File: config.mk
export PLATFORM = asap7
export DESIGN_NAME = multicycle_controller
export DESIGN_NICKNAME = d
export VERILOG_FILES = /design/src/rtl/mc_ctrl_pkg.sv /design/src/rtl/mc_imm_sel.sv /design/src/rtl/multicycle_controller.sv
export SDC_FILE = /design/constraint.sdc
export NUM_CORES = 1
export LEC_CHECK = 0
export ABC_CLOCK_PERIOD_IN_PS = 430
export BUFFER_PORTS_ARGS = -buffer_cell BUFx2_ASAP7_75t_R
export CAP_MARGIN = 20
export CORE_AREA = 2 2 7.1 7.3
export CORNER = BC
export CTS_CLUSTER_DIAMETER = 10
export CTS_CLUSTER_SIZE = 25
export DETAILED_ROUTE_END_ITERATION = 8
export DIE_AREA = 0 0 9.1 9.3
export HOLD_SLACK_MARGIN = 2.0
export PLACE_DENSITY = 0.89
export RECOVER_POWER = 25
export SYNTH_ARGS = -nofsm -noshare
export SYNTH_HDL_FRONTEND = slang
export SYNTH_HIERARCHICAL = 1
export SYNTH_MINIMUM_KEEP_SIZE = 0
export SYNTH_SLANG_ARGS = --single-unit
File: constraint.sdc
# times in ps, capacitances in fF
create_clock -name clk -period 430 [get_ports clk]
set_input_delay 86 -clock clk [delete_from_list [all_inputs] [get_ports clk]]
set_output_delay 86 -clock clk [all_outputs]
set_load 5 [all_outputs]
File: src/rtl/mc_ctrl_pkg.sv
// Shared definitions for the multicycle controller: FSM state encoding,
// RV32 major opcodes, and the datapath mux select encodings driven by the
// controller. No ports.
package mc_ctrl_pkg;

   typedef enum logic [3:0] {
      S_FETCH    = 4'd0,
      S_DECODE   = 4'd1,
      S_MEMADR   = 4'd2,
      S_MEMREAD  = 4'd3,
      S_MEMWB    = 4'd4,
      S_MEMWRITE = 4'd5,
      S_EXECR    = 4'd6,
      S_EXECI    = 4'd7,
      S_ALUWB    = 4'd8,
      S_BRANCH   = 4'd9,
      S_JAL      = 4'd10,
      S_LUI      = 4'd11,
      S_AUIPC    = 4'd12,
      S_ILLEGAL  = 4'd13
   } state_t;

   localparam logic [6:0] OP_LOAD   = 7'b0000011;
   localparam logic [6:0] OP_STORE  = 7'b0100011;
   localparam logic [6:0] OP_RTYPE  = 7'b0110011;
   localparam logic [6:0] OP_ITYPE  = 7'b0010011;
   localparam logic [6:0] OP_BRANCH = 7'b1100011;
   localparam logic [6:0] OP_JAL    = 7'b1101111;
   localparam logic [6:0] OP_LUI    = 7'b0110111;
   localparam logic [6:0] OP_AUIPC  = 7'b0010111;

   localparam logic [1:0] SRCA_PC    = 2'b00;
   localparam logic [1:0] SRCA_OLDPC = 2'b01;
   localparam logic [1:0] SRCA_RS1   = 2'b10;
   localparam logic [1:0] SRCA_ZERO  = 2'b11;

   localparam logic [1:0] SRCB_RS2   = 2'b00;
   localparam logic [1:0] SRCB_IMM   = 2'b01;
   localparam logic [1:0] SRCB_FOUR  = 2'b10;

   localparam logic [1:0] ALUOP_ADD   = 2'b00;
   localparam logic [1:0] ALUOP_SUB   = 2'b01;
   localparam logic [1:0] ALUOP_FUNCT = 2'b10;

   localparam logic [1:0] RES_ALUOUT  = 2'b00;
   localparam logic [1:0] RES_MEMDATA = 2'b01;
   localparam logic [1:0] RES_ALURES  = 2'b10;

   localparam logic [2:0] IMM_NONE = 3'b000;
   localparam logic [2:0] IMM_I    = 3'b001;
   localparam logic [2:0] IMM_S    = 3'b010;
   localparam logic [2:0] IMM_B    = 3'b011;
   localparam logic [2:0] IMM_U    = 3'b100;
   localparam logic [2:0] IMM_J    = 3'b101;

endpackage

File: src/rtl/mc_imm_sel.sv
// Immediate format select, decoded combinationally from the opcode.
// Ports:
//   op       in  7  opcode from the instruction register
//   imm_src  out 3  immediate format (none/I/S/B/U/J); unknown opcodes give none
module mc_imm_sel
   import mc_ctrl_pkg::*;
(
   input  logic [6:0] op,
   output logic [2:0] imm_src
);

   always_comb begin
      imm_src = IMM_NONE;
      case (op)
         OP_LOAD, OP_ITYPE: imm_src = IMM_I;
         OP_STORE:          imm_src = IMM_S;
         OP_BRANCH:         imm_src = IMM_B;
         OP_LUI, OP_AUIPC:  imm_src = IMM_U;
         OP_JAL:            imm_src = IMM_J;
         default:           imm_src = IMM_NONE;
      endcase
   end

endmodule

File: src/rtl/multicycle_controller.sv
// Control FSM for a multicycle RV32 datapath. Sequences fetch, decode,
// memory, ALU, branch and jump steps and drives the datapath mux selects
// and write enables. Unsupported opcodes park the FSM in ILLEGAL until reset.
//
// Optional build macro RETIRE_CNT_EN adds a 32-bit retired-instruction counter.
//
// Ports:
//   clk, rst_n          clock (rising edge), async active-low reset
//   op[6:0]             opcode from instruction register
//   zero                ALU zero flag (branch decision)
//   mem_ready           memory completes current request
//   mem_req, AdrSrc     memory request, address select (0=PC, 1=ALUOut)
//   IRWrite, PCWrite, RegWrite, MemWrite   write enables
//   ALUSrcA, ALUSrcB, ALUOp, ImmSrc, ResultSrc   datapath selects
//   illegal             sticky illegal-opcode flag
//   state[3:0]          current FSM state (debug)
//   retired_cnt[31:0]   retired instruction count (RETIRE_CNT_EN only)
//
// state    | meaning
// FETCH    | read instruction at PC, PC+4 computed; waits for mem_ready
// DECODE   | read regs, compute OldPC+imm (branch/jal target)
// MEMADR   | rs1+imm address for load/store
// MEMREAD  | load request; waits for mem_ready
// MEMWB    | write load data to rd
// MEMWRITE | store request; waits for mem_ready
// EXECR    | register-register ALU op
// EXECI    | register-immediate ALU op
// ALUWB    | write ALUOut to rd
// BRANCH   | compare rs1/rs2, take target when zero
// JAL      | PC <- target, compute OldPC+4 for link
// LUI      | 0+imm
// AUIPC    | OldPC+imm
// ILLEGAL  | unsupported opcode; terminal until reset
module multicycle_controller
   import mc_ctrl_pkg::*;
(
   input  logic        clk,
   input  logic        rst_n,
   input  logic [6:0]  op,
   input  logic        zero,
   input  logic        mem_ready,
   output logic        mem_req,
   output logic        AdrSrc,
   output logic        IRWrite,
   output logic        PCWrite,
   output logic        RegWrite,
   output logic        MemWrite,
   output logic [1:0]  ALUSrcA,
   output logic [1:0]  ALUSrcB,
   output logic [1:0]  ALUOp,
   output logic [2:0]  ImmSrc,
   output logic [1:0]  ResultSrc,
   output logic        illegal,
   output logic [3:0]  state
`ifdef RETIRE_CNT_EN
   ,
   output logic [31:0] retired_cnt
`endif
);

   state_t     state_q;
   logic       illegal_q;
   logic [2:0] imm_dec;
   logic       mem_req_i;
   logic       fetch_done;
   logic       pc_write_i;

   mc_imm_sel u_imm_sel (
      .op      (op),
      .imm_src (imm_dec)
   );

   always_ff @(posedge clk or negedge rst_n) begin
      if (!rst_n) begin
         state_q   <= S_FETCH;
         illegal_q <= 1'b0;
      end else begin
         case (state_q)
            S_FETCH:    if (mem_ready) state_q <= S_DECODE;
            S_DECODE: begin
               case (op)
                  OP_LOAD, OP_STORE: state_q <= S_MEMADR;
                  OP_RTYPE:          state_q <= S_EXECR;
                  OP_ITYPE:          state_q <= S_EXECI;
                  OP_BRANCH:         state_q <= S_BRANCH;
                  OP_JAL:            state_q <= S_JAL;
                  OP_LUI:            state_q <= S_LUI;
                  OP_AUIPC:          state_q <= S_AUIPC;
                  default: begin
                     state_q   <= S_ILLEGAL;
                     illegal_q <= 1'b1;
                  end
               endcase
            end
            S_MEMADR:   state_q <= (op == OP_LOAD) ? S_MEMREAD : S_MEMWRITE;
            S_MEMREAD:  if (mem_ready) state_q <= S_MEMWB;
            S_MEMWB:    state_q <= S_FETCH;
            S_MEMWRITE: if (mem_ready) state_q <= S_FETCH;
            S_EXECR,
            S_EXECI:    state_q <= S_ALUWB;
            S_ALUWB:    state_q <= S_FETCH;
            S_BRANCH:   state_q <= S_FETCH;
            S_JAL:      state_q <= S_ALUWB;
            S_LUI,
            S_AUIPC:    state_q <= S_ALUWB;
            S_ILLEGAL:  state_q <= S_ILLEGAL;
            default:    state_q <= S_FETCH;
         endcase
      end
   end

   always_comb begin
      mem_req_i  = 1'b0;
      fetch_done = 1'b0;
      pc_write_i = 1'b0;
      AdrSrc     = 1'b0;
      RegWrite   = 1'b0;
      MemWrite   = 1'b0;
      ALUSrcA    = SRCA_PC;
      ALUSrcB    = SRCB_RS2;
      ALUOp      = ALUOP_ADD;
      ResultSrc  = RES_ALUOUT;
      case (state_q)
         S_FETCH: begin
            mem_req_i  = 1'b1;
            ALUSrcB    = SRCB_FOUR;
            ResultSrc  = RES_ALURES;
            fetch_done = mem_ready;
         end
         S_DECODE: begin
            ALUSrcA = SRCA_OLDPC;
            ALUSrcB = SRCB_IMM;
         end
         S_MEMADR: begin
            ALUSrcA = SRCA_RS1;
            ALUSrcB = SRCB_IMM;
         end
         S_MEMREAD: begin
            mem_req_i = 1'b1;
            AdrSrc    = 1'b1;
         end
         S_MEMWB: begin
            ResultSrc = RES_MEMDATA;
            RegWrite  = 1'b1;
         end
         S_MEMWRITE: begin
            mem_req_i = 1'b1;
            AdrSrc    = 1'b1;
            MemWrite  = 1'b1;
         end
         S_EXECR: begin
            ALUSrcA = SRCA_RS1;
            ALUOp   = ALUOP_FUNCT;
         end
         S_EXECI: begin
            ALUSrcA = SRCA_RS1;
            ALUSrcB = SRCB_IMM;
            ALUOp   = ALUOP_FUNCT;
         end
         S_ALUWB:  RegWrite = 1'b1;
         S_BRANCH: begin
            ALUSrcA    = SRCA_RS1;
            ALUOp      = ALUOP_SUB;
            pc_write_i = zero;
         end
         S_JAL: begin
            ALUSrcA    = SRCA_OLDPC;
            ALUSrcB    = SRCB_FOUR;
            pc_write_i = 1'b1;
         end
         S_LUI: begin
            ALUSrcA = SRCA_ZERO;
            ALUSrcB = SRCB_IMM;
         end
         S_AUIPC: begin
            ALUSrcA = SRCA_OLDPC;
            ALUSrcB = SRCB_IMM;
         end
         default: ;
      endcase
   end

   // The request is gated by rst_n so that a reset arriving mid-transfer
   // drops mem_req immediately instead of leaving a FETCH request pending.
   assign mem_req = mem_req_i & rst_n;
   assign IRWrite = fetch_done & rst_n;
   assign PCWrite = (fetch_done | pc_write_i) & rst_n;
   assign ImmSrc  = (state_q == S_FETCH) ? IMM_NONE : imm_dec;
   assign illegal = illegal_q;
   assign state   = state_q;

`ifdef RETIRE_CNT_EN
   logic [31:0] retired_cnt_q;
   logic        retire;

   assign retire = (state_q == S_MEMWB) || (state_q == S_ALUWB) ||
                   (state_q == S_BRANCH) ||
                   ((state_q == S_MEMWRITE) && mem_ready);

   always_ff @(posedge clk or negedge rst_n) begin
      if (!rst_n)      retired_cnt_q <= 32'd0;
      else if (retire) retired_cnt_q <= retired_cnt_q + 32'd1;
   end

   assign retired_cnt = retired_cnt_q;
`endif

endmodule

### Word level (Yosys, flattened, before mapping)

Index checks and enable logic that the tools add are counted.
Widths: inputs -> output; s select.

* bitwise operators: 5
* reduce and logical (&&, ||, !) cells: 16
* multiplexer cells: 18
* equal/unequal tests: 24

Operators by type and width (count)
* $pmux 4 s7: 2
* $eq 4x4->1 const B: 6
* $eq 7x6->1 const B: 3
* $eq 4x3->1 const B: 4
* $pmux 3 s5: 1
* $eq 7x5->1 const B: 2
* $eq 7x7->1 const B: 2
* $reduce_or 2->1: 7
* $mux 4: 3
* $pmux 2 s2: 3
* $reduce_or 5->1: 2
* $eq 4x2->1 const B: 2
* $reduce_or 8->1: 1
* $eq 7x2->1 const B: 1
* $mux 3: 2
* $ne 2x2->1 const B: 3
* $pmux 2 s3: 1
* $reduce_or 3->1: 2
* $mux 1: 5
* $eq 4x1->1 const B: 1
* $logic_not 4->1: 1
* $reduce_or 4->1: 1
* $and 1x1->1: 3
* $reduce_and 3->1: 1
* 4 further kinds: 4

* input bits: 11
* output and inout port bits: 22
* logic and storage cells: 65
* flip-flop bits (word level): 5

### Depth between registers and ports, before layout

Gate-level depths: netlist (run 1).

* word-level depth: 4
* gate-level depth with buffers: 7
* mapped depth without buffers: 6

### Cells and area by module

Netlist (run 1), hierarchy kept.

By module, submodules not included
* multicycle_controller: sequential area each 1.895 µm², instances 1, area an instance 11.081 µm², cells each 101
* mc_imm_sel: sequential area each 0.000 µm², instances 1, area an instance 1.239 µm², cells each 15

### Least setup slack after synthesis (run 1)

No wires, ideal clock.

* path kind: in2out
* start point: in op[2]
* end point: out ImmSrc[0]
* setup slack: 183.6 ps
* arrival time: 160.4 ps
* stages: 4
* data required time: 344.0 ps
* buffers on the path: 0
* cells stage by stage: AND2x2 -> OA211x2 -> AO32x1 -> AND2x2

* longest elaborated chain between the ends: 4
* elaborated cells on any way between the ends: 11
* classes of those cells: 7 x eq/ne; 2 x mux; 2 x reduce/logical

RTL lines
* start: declaration: line multicycle_controller.sv:39 `input logic [6:0] op,`
* $eq 7x6->1 (tied with other cells): line mc_imm_sel.sv:14 `case (op)`
* $reduce_or 2->1: line mc_imm_sel.sv:14
* $pmux 3 s5 (*): line mc_imm_sel.sv:14
* via imm_dec[0]: line multicycle_controller.sv:63 `logic [2:0] imm_dec;`
* $mux 3 (*): line multicycle_controller.sv:188 `assign ImmSrc = (state_q == S_FETCH) ? IMM_NONE : imm_dec;`
* end: declaration: line multicycle_controller.sv:51 `output logic [2:0] ImmSrc,`

Mark *: on every way through the listed nets, which the timed path passes. The rest lies on a longest branch.

### Worst setup path in the final report (run 1)

* start point: reg state_q[1], in the netlist state[1]
* end point: out PCWrite

* longest elaborated chain between the ends: 4
* elaborated cells on any way between the ends: 7
* classes of those cells: 2 x eq/ne; 2 x mux; 2 x bitwise; 1 x reduce/logical

RTL lines
* start: declaration: line multicycle_controller.sv:61 `state_t state_q;`
* start signal: assignment: line multicycle_controller.sv:95 `S_MEMADR: state_q <= (op == OP_LOAD) ? S_MEMREAD : S_MEMWRITE;`
* $eq 4x4->1 / $logic_not 4->1 (equally long branches): line multicycle_controller.sv:123 `case (state_q)`
* $pmux 1 s2 / $mux 1 (equally long branches): line multicycle_controller.sv:123
* $or 1x1->1 (*): line multicycle_controller.sv:187 `assign PCWrite = (fetch_done | pc_write_i) & rst_n;`
* $and 1x1->1 (*): line multicycle_controller.sv:187
* end: declaration: line multicycle_controller.sv:45 `output logic PCWrite,`

Every way passes the cells marked *; elsewhere a longest branch is shown, timed or not.

==> results of run 1 <==
[cells in the final DEF (no fill, tap or decap)]
cell          n
AND3x2        1
AO211x2       1
TIEHIx1       5
XNOR2x2       2
AND4x2        2
AND2x2        7
INVx5         1
DFFASRHQNx1   5
OA22x2        1
OR4x1         2
INVx3         1
OR5x1         2
AO32x1        3
AND3x1       15
OA21x2        4
AND4x1        3
NAND2x1       9
AO21x1       10
NOR3x1        1
BUFx2        36
NOR2x1        6
OR2x2         1
INVx1        14
XOR2x2        1
OR3x1         6
NAND2x2       1
AO221x1       2
INVx2         2
OA211x2       5
[cell families after synthesis]
logic type / count (synthesis) / share of synthesized area
flip-flops: 5 / 0.154
other: 1 / 0.00355
XOR/XNOR: 3 / 0.0391
AO/OA/AOI/OAI: 26 / 0.234
AND/OR/NAND/NOR: 56 / 0.426
buffers and inverters: 25 / 0.143
[report_power, final]
part	switching, W	leakage (nW)	internal [W]	total, W
Sequential	0.0000247	0.575	0.0000238	0.0000486
Clock	0.00000721	0.174	0.0000122	0.0000194
Combinational	0.000110	8.47	0.0000898	0.000199
Total	0.000142	9.22	0.000126	0.000267
[worst max-delay path, stage by stage (launching register included)]
cell and delay, ps:
DFFASRHQNx1 84, INVx1 38, AO21x1 22, AO32x1 22, AND2x2 14, BUFx2 18
[final timing paths]
| kind | slack [ps] | cells past startpoint | to | from |
|---|---|---|---|---|
| min in group asynchronous | 57 | 1 | state[1] | rst_n |
| worst min-delay path | 47 | 2 | illegal | illegal |
| max in group asynchronous | 363 | 1 | state[2] | rst_n |
| worst max-delay path | 116 | 5 | PCWrite | state[1] |
| worst max register to register | 223 | 4 | state[0] | state[1] |
| worst min register to register | 47 | 2 | illegal | illegal |
[stage by stage]
stage	worst slack (ps)	power, W
after floorplan	184	0.000225
after CTS	116	0.000270
after global placement	145	0.000248
after detailed placement	143	0.000250
after global routing	109	0.000277
final	116	0.000267
[state kept, by name, indices dropped and copies added (netlist names)]
| signal | cells |
|---|---|
| state | 4 |
| illegal | 1 |
[final cells by class]
class	count	area [um2]	area share
tie cells	5	0.219	0.0142
multi-input cells	85	8.60	0.560
inverters	18	0.904	0.0589
clock buffers	4	0.292	0.0190
flip-flops and latches	5	1.90	0.123
repair buffers	32	2.33	0.152
well taps	38	1.11	0.0722
[routing by layer]
layer	global-route usage	vias to the layer above	routed length (um)
M1	-	468	-
M2	0.0748	625	87
M3	0.0926	79	157
M4	0.0124	23	28
M5	0.0244	0	17
M6	0	0	0
M7	0	-	0
==> key figures, run 1 <==
Power
  – Max VDD drop: 7.97 mV
  – Leakage: 9.22 nW
  – PD cells: 17400 nW/um2

Final layout
  – Final Util: 0.596
  – Share of layout cells above drive strength 1: 0.443
  – Final nets: 161
  – FILL cells: 163
  – Non-filler cells in the finished layout: 187
  – Final Instance Area: 15.4 um2
  – # diodes: 0
  – Layout area overhead: 24.6%

Floorplanning
  – # IOs: 33
  – Initial Util: 0.478
  – Die width: 9.10 um
  – Total core area: 25.8 um2
  – Die Y: 9.30 um
  – Num rows: 19
  – Full die area: 84.6 um2

Clock tree
  – CTS tree: built
  – Hold-fix buffers at CTS: 0
  – CTS resizes: 0
  – H-tree depth: 1
  – Clock Latency Late Sink: 26 ps
  – Clock Pin Slew Worst Setup and Hold Paths: 9 ps
  – CTS Buffer Depth: 2
  – CTS Buf Count: 3
  – Clock tree sinks: 5
  – Root Driver: BUFx2
  – # Post-CTS Setup Buffers: 0

Logic synthesis
  – Post-synth top flop: DFFASRHQNx1
  – Yosys warnings: 33
  – Area of the mapped netlist: 12.3 um2
  – Synth top cells by count: AND3x1, INVx1, AO21x1, NAND2x1, AND2x2
  – Largest cells by area after synthesis: DFFASRHQNx1, AND3x1, AO21x1, NAND2x1, AND2x2
  – Ys async rst share: 1.00
  – Synth Instances: 116
  – Post-synthesis sequential element count: 5
  – Area leader, netlist: DFFASRHQNx1
  – Share of the synthesized area in the top cell type: 0.154
  – Post-synthesis cell type count: 32
  – Mean Syn Cell Area: 0.106 um2
  – Seq/Total Area, Yosys: 0.154
  – Count leader, synth: AND3x1

GRT
  – Largest net degree at the start of global routing: 19
  – Overall Global Routing Usage: 0.0424
  – Global-route wire length before repair: 475 um
  – Vias in the first global route: 1083
  – Grt total ovfl: 0

Setup path
  – Startpoint types: register
  – Critical Path AT: 228 ps
  – CP endpoint kind: primary output
  – WP data required: 344 ps
  – Worst-path fanout max: 18
  – Worst Setup Path Type: reg2out

Drt
  – Vias after detailed routing: 1195
  – Wirelength per Cell: 1.56 um
  – Via density: 6.39
  – Drt total wl: 291 um
  – First DRT Iteration DRCs: 36
  – DR pass1 iterations: 4
  – DRC: 0
  – ANT nets after route: 0

Placed design
  – Placed Cells incl. Taps: 183
  – Port buffer count: 32
  – Placed Area: 15.1 um2
  – Detailed Place HPWL: 241 um
  – Gpl congestion: 0.496

STA
  – RSZ-0062 raised after global routing: false
  – Setup TNS: 0 ps
  – Final setup viols: 0
  – Max_slew headroom: 0.666
  – Max Clock Skew: 1.09 ps
  – Final Hold Fails: 0
  – Hold WS: 47.0 ps
  – Tmin final: 314 ps
  – Slew at the pin with the worst max-slew slack: 107 ps
  – Max Freq: 3.18 GHz
  – Pins over their slew limit: 0
  – Period utilization: 0.730

Outcome
  – Status: complete, no violations

Job
  – MaxCap Viol Count: 0

Min path
  – Worst Hold Class: reg2reg
Note: power is estimated with default switching activity, not from simulation.
==> run 2, diff against run 1 <==
--- a/config.mk
+++ b/config.mk
@@ -5,7 +5,7 @@
 export SDC_FILE = /design/constraint.sdc
 export NUM_CORES = 1
 export LEC_CHECK = 0
-export ABC_CLOCK_PERIOD_IN_PS = 430
+export ABC_CLOCK_PERIOD_IN_PS = 310
 export BUFFER_PORTS_ARGS = -buffer_cell BUFx2_ASAP7_75t_R
 export CAP_MARGIN = 20
 export CORE_AREA = 2 2 7.1 7.3
==> constraint.sdc (replaced) <==
# times in ps, capacitances in fF
create_clock -name clk -period 310 [get_ports clk]
set_input_delay 62 -clock clk [delete_from_list [all_inputs] [get_ports clk]]
set_output_delay 62 -clock clk [all_outputs]
set_load 5 [all_outputs]
==> run 2 against run 1 <==
  * Clock skew rose by 0.71 ps
  * Power rose by 39%
  * Combinational power rose by 40%
  * Clock-buffer cell count did not move
  * Non-clock buffer count rose by 1
  * Worst hold slack got worse by 17 ps
  * Utilization rose by 0.34 points
  * Sequential cell count did not move
  * Setup slack got worse by 84 ps
  * Register-to-register slack got worse by 120 ps
  * Via count fell by 3.3%
  * First-iteration DRC count rose by 75%
  * Critical path type unchanged
  * Largest cell class unchanged
  * Largest power group unchanged
==> key figures, run 2 (synthesis results as in run 1) <==
Setup path
  – Worst-path fanout max: 15 (-3)
  – RR Startpoint: state[0]
  – WP data required: 248 ps (-96 ps)
  – Max incr delay on CP: 78 ps (-6 ps)
  – CP endpoint kind: primary output
  – Worst Setup Path Type: reg2out
  – Register-to-Register Path Depth: 5 (+1)
  – Critical Path AT: 216 ps (-12 ps)
  – Startpoint types: register
  – CP max stage cell: DFFASRHQNx1
  – Worst setup path start: state[2]
  – Crit-path cells: AND3x2 -> NAND2x2 -> INVx3 -> AO32x1 -> AND2x2 -> BUFx2

STA
  – Tmin final: 278 ps
  – Pins over their slew limit: 0 (unchanged)
  – Max_slew headroom: 0.701 (+0.0344)
  – Max Clock Skew: 1.80 ps (+0.706 ps)
  – Period utilization: 0.897
  – Slew at the pin with the worst max-slew slack: 95.8 ps (-11.0 ps)
  – RSZ-0062 raised after global routing: false
  – Max Freq: 3.60 GHz
  – Setup TNS: 0 ps (unchanged)
  – Final Hold Fails: 0 (unchanged)
  – Hold WS: 30.3 ps (-16.7 ps)
  – Final setup viols: 0 (unchanged)

Drt
  – DRC: 0 (unchanged)
  – Vias after detailed routing: 1156 (-3.3%)
  – DR pass1 iterations: 4 (unchanged)
  – Via density: 6.15 (-3.8%)
  – Drt total wl: 298 um (+2.4%)
  – Wirelength per Cell: 1.59 um (+1.9%)
  – First DRT Iteration DRCs: 63 (+75%)
  – ANT nets after route: 0 (unchanged)

Outcome
  – Status: complete, no violations

Floorplanning
  – Die width: 9.10 um (unchanged)
  – Num rows: 19 (unchanged)
  – Die Y: 9.30 um (unchanged)
  – Initial Util: 0.478 (unchanged)
  – Full die area: 84.6 um2 (unchanged)
  – Total core area: 25.8 um2 (unchanged)
  – # IOs: 33 (unchanged)

Clock tree
  – Hold-fix buffers at CTS: 0 (unchanged)
  – CTS resizes: 0 (unchanged)
  – CTS Buf Count: 3 (unchanged)
  – CTS Buffer Depth: 2 (unchanged)
  – H-tree depth: 1 (unchanged)
  – Root Driver: BUFx2
  – # Post-CTS Setup Buffers: 0 (unchanged)
  – Clock Latency Late Sink: 27 ps (about the same)
  – Clock tree sinks: 5 (unchanged)
  – Clock Pin Slew Worst Setup and Hold Paths: 10 ps (about the same)
  – CTS tree: built

Final layout
  – Commonest non-fill, non-tap cell in the layout: BUFx2
  – # diodes: 0 (unchanged)
  – Max reg flops: 4 (unchanged)
  – Final nets: 162 (+0.62%)
  – Non-filler cells in the finished layout: 188 (+0.53%)
  – Most frequent cells in the layout: BUFx2, AND3x1, INVx1
  – Layout area overhead: 25.3%
  – Share of layout cells above drive strength 1: 0.447 (+0.00371)

Placed design
  – Placed Cells incl. Taps: 184 (+0.55%)
  – Gpl congestion: 0.501 (+0.91%)
  – Detailed Place HPWL: 245 um (+1.8%)
  – Port buffer count: 32 (unchanged)

GRT
  – Vias in the first global route: 1138 (+5.1%)
  – Largest net degree at the start of global routing: 16 (-3)
  – Grt total ovfl: 0 (unchanged)
  – Overall Global Routing Usage: 0.0437 (+0.00126)
  – Global-route wire length before repair: 491 um (+3.4%)

Power
  – PD cells: 24100 nW/um2 (+38%)
  – Register share of total power: 0.178 (-0.004)
  – Sw Ratio: 0.530 (+0.000825)
  – Clock power share: 0.074 (+0.002)
  – Leakage: 9.37 nW (+1.7%)
  – Switch Pwr: 0.000197 W (+39%)
  – Max VDD drop: 12.6 mV (+58%)
  – Comb pwr share: 0.748 (+0.002)
  – Cell Int Power: 0.000175 W (+39%)

Job
  – MaxCap Viol Count: 0 (unchanged)

Min path
  – Worst Hold Class: in2async
run 2: cell type report:
| cell class | instances | area, um2 |
|---|---|---|
| tie | 5 | 0.219 |
| tap | 38 | 1.11 |
| multi-input combinational | 85 | 8.60 |
| sequential | 5 | 1.90 |
| clock buffer | 4 | 0.292 |
| inverter | 18 | 0.904 |
| fill | 153 | 10.3 |
| timing repair buffer | 33 | 2.42 |
run 2: final timing paths:
path	end	slack, ps
worst max-delay path	PCWrite	32
worst min-delay path	state[3]	30
worst max register to register	state[2]	102
worst min register to register	illegal	48
max in group asynchronous	illegal	267
min in group clk	illegal	48
run 2: power groups by stage:
stage               logic [W]  clock network [W]  registers [W]
finish               0.000278          0.0000274      0.0000663
floorplan            0.000273                  0      0.0000393
CTS                  0.000281          0.0000277      0.0000662
global route         0.000289          0.0000290      0.0000675
global placement     0.000279                  0      0.0000659
detailed placement   0.000280                  0      0.0000665
run 2: metal layers:
layer	track usage	wire, um	up-vias
M1	-	-	470
M5	0.0234	17	0
M3	0.0965	165	70
M2	0.0779	87	592
M7	0	0	-
M6	0	0	0
M4	0.0119	28	24
run 2: through the flow:
step	utilization	area (um2)	power (W)	worst slack, ps
floorplan	-	12.5	0.000312	88.7
global placement	0.589	15.2	0.000345	65.5
detailed placement	0.589	15.2	0.000347	63.4
CTS	0.600	15.5	0.000375	33.4
global route	0.599	15.4	0.000386	27.8
finish	0.599	15.4	0.000372	31.9
run 2: critical path: cells and delay by family, from the launching register on:
family	cells	cell delay, ps
AOI/OAI and AO/OA	1	22
buffers and inverters	2	27
and+or+nand+nor	3	60
DFF	1	78
==> run 3, diff against run 2 <==
--- a/config.mk
+++ b/config.mk
@@ -14,9 +14,11 @@
 export CTS_CLUSTER_SIZE = 25
 export DETAILED_ROUTE_END_ITERATION = 8
 export DIE_AREA = 0 0 9.1 9.3
+export GPL_ROUTABILITY_DRIVEN = 0
 export HOLD_SLACK_MARGIN = 2.0
 export PLACE_DENSITY = 0.89
 export RECOVER_POWER = 25
+export SETUP_SLACK_MARGIN = 40.0
 export SYNTH_ARGS = -nofsm -noshare
 export SYNTH_HDL_FRONTEND = slang
 export SYNTH_HIERARCHICAL = 1
==> run 3 against run 2 <==
  * Maximum frequency grew 4.9%
  * Utilization grew 3.7 points
  * Combinational power is 24% higher
  * Global-route usage is 0.22 points higher
  * Largest cell class unchanged
  * Highest routed layer unchanged
==> key figures, run 3 (synthesis results as in run 1) <==
Final layout
  – Share of layout cells above drive strength 1: 0.478 (+0.0313)
  – Max reg flops: 4 (unchanged)
  – # diodes: 0 (unchanged)
  – Most frequent cells in the layout: BUFx2, AND3x1, INVx1
  – Non-filler cells in the finished layout: 197 (+4.8%)
  – FILL cells: 146 (-4.6%)
  – Layout area overhead: 33.0%
  – Commonest non-fill, non-tap cell in the layout: BUFx2
  – Final nets: 171 (+5.6%)

Placed design
  – Placed Cells incl. Taps: 184 (unchanged)
  – Worst slack, placed: 63.4 ps (unchanged)
  – Detailed Place HPWL: 245 um (unchanged)
  – Port buffer count: 32 (unchanged)

Setup path
  – R2R setup slack: 107 ps (+5 ps)
  – Worst Setup Path Type: reg2out
  – CP max stage cell: DFFASRHQNx1
  – RR Startpoint: state[1]
  – CP endpoint kind: primary output
  – Crit-path cells: BUFx2 -> NAND2x2 -> INVx3 -> AO32x1 -> AND2x2 -> BUFx2
  – WP data required: 248 ps (about the same)
  – Worst reg2reg endpoint: state[2]
  – CP delay by family, top: buffers and inverters
  – Register-to-Register Path Depth: 5 (unchanged)
  – Worst-path fanout max: 14 (-1)
  – Critical Path AT: 203 ps (-13 ps)
  – Worst path buffer plus inverter count: 3 (+1)
  – Max incr delay on CP: 52 ps (-26 ps)
  – Most frequent CP cell: BUFx2
  – Startpoint types: register

Floorplanning
  – # IOs: 33 (unchanged)
  – Die Y: 9.30 um (unchanged)
  – Initial Util: 0.478 (unchanged)
  – Total core area: 25.8 um2 (unchanged)
  – Num rows: 19 (unchanged)
  – Full die area: 84.6 um2 (unchanged)
  – Die width: 9.10 um (unchanged)

Power
  – Clock power share: 0.068 (-0.006)
  – Final Total Pwr: 0.000412 W (+11%)
  – Switch Pwr: 0.000208 W (+5.3%)
  – Register share of total power: 0.098 (-0.080)
  – Comb pwr share: 0.834 (+0.086)
  – Cell Int Power: 0.000205 W (+17%)
  – Sw Ratio: 0.504 (-0.0267)
  – Leakage: 10.3 nW (+9.8%)
  – PD cells: 25200 nW/um2 (+4.5%)
  – Max VDD drop: 13.2 mV (+4.7%)

Drt
  – Via density: 6.12 (-0.44%)
  – Vias after detailed routing: 1206 (+4.3%)
  – M4 routed WL: 29 um (+3.6%)
  – Drt total wl: 312 um (+4.7%)
  – ANT nets after route: 0 (unchanged)
  – DRC: 0 (unchanged)
  – WL M2: 97 um (+11%)
  – WL M3: 167 um (+1.2%)
  – DR pass1 iterations: 4 (unchanged)
  – First DRT Iteration DRCs: 64 (+1.6%)
  – Wirelength per Cell: 1.58 um (about the same)

STA
  – Setup TNS: 0 ps (unchanged)
  – Final Hold Fails: 0 (unchanged)
  – Max_slew headroom: 0.859 (+0.158)
  – Max Clock Skew: 2.19 ps (+0.394 ps)
  – Slew at the pin with the worst max-slew slack: 45.2 ps (-50.6 ps)
  – Max Freq: 3.77 GHz (+4.9%)
  – Final setup viols: 0 (unchanged)
  – RSZ-0062 raised after global routing: false
  – Tmin final: 265 ps (-13.1 ps)
  – Period utilization: 0.855 (-0.0422)
  – Pins over their slew limit: 0 (unchanged)
  – Hold WS: 29.9 ps (-0.383 ps)
  – Final worst setup slack: 45.0 ps (+13.1 ps)

Clock tree
  – Clock Latency Late Sink: 27 ps (about the same)
  – Root Driver: BUFx2
  – Clock Pin Slew Worst Setup and Hold Paths: 11 ps (about the same)
  – Hold-fix buffers at CTS: 0 (unchanged)
  – CTS Buf Count: 3 (unchanged)
  – Clock tree sinks: 5 (unchanged)
  – H-tree depth: 1 (unchanged)
  – CTS Buffer Depth: 2 (unchanged)
  – CTS tree: built

Outcome
  – Status: complete, no violations

GRT
  – Global-route wire length before repair: 518 um (+5.5%)
  – Grt total ovfl: 0 (unchanged)
  – Largest net degree at the start of global routing: 15 (-1)
  – Vias in the first global route: 1190 (+4.6%)
  – Overall Global Routing Usage: 0.0458 (+0.00217)

Job
  – MaxCap Viol Count: 0 (unchanged)

Min path
  – Worst Hold Class: in2async
run 3: worst max path at each step:
| stage | from | endpoint | slack, ps | depth (start not counted) |
|---|---|---|---|---|
| 2_1_floorplan | state[0] | AdrSrc | 89 | 6 |
| 4_1_cts | state[1] | PCWrite | 55 | 6 |
| 5_1_grt | state[1] | PCWrite | 40 | 6 |
| 6_report | state[1] | PCWrite | 45 | 6 |
| 3_3_place_gp | state[2] | PCWrite | 66 | 6 |
| 3_5_place_dp | state[2] | PCWrite | 63 | 6 |
run 3: stage by stage:
step                utilization  area (um2)
finish                    0.636        16.4
global route              0.636        16.4
CTS                       0.637        16.4
detailed placement        0.589        15.2
floorplan                     -        12.5
global placement          0.589        15.2
run 3: repair_timing:
action,CTS,global route
hold endpoints to repair,0,0
gates resized for setup,0,0
endpoints found under the setup margin,2,0
setup buffers,9,0
run 3: layer usage:
| layer | part of all wire | track usage | up-vias |
|---|---|---|---|
| M1 | - | - | 488 |
| M2 | 0.31 | 0.0857 | 624 |
| M3 | 0.54 | 0.0994 | 68 |
| M4 | 0.093 | 0.0119 | 26 |
| M5 | 0.058 | 0.0234 | 0 |
| M6 | 0 | 0 | 0 |
| M7 | 0 | 0 | - |
run 3: cell type report:
cell class | instances | area, um2 | share of cell area
Sequential cell | 5 | 1.90 | 0.116
Clock buffer | 4 | 0.292 | 0.0178
Tie cell | 5 | 0.219 | 0.0133
Timing Repair Buffer | 42 | 3.37 | 0.206
Tap cell | 38 | 1.11 | 0.0676
Multi-Input combinational cell | 85 | 8.60 | 0.525
Inverter | 18 | 0.904 | 0.0552
run 3: power groups by stage:
stage	Sequential, W	Clock [W]	Combinational, W
CTS	0.0000401	0.0000277	0.000346
floorplan	0.0000393	0	0.000273
global route	0.0000407	0.0000292	0.000355
global placement	0.0000659	0	0.000279
finish	0.0000404	0.0000279	0.000344
detailed placement	0.0000665	0	0.000280
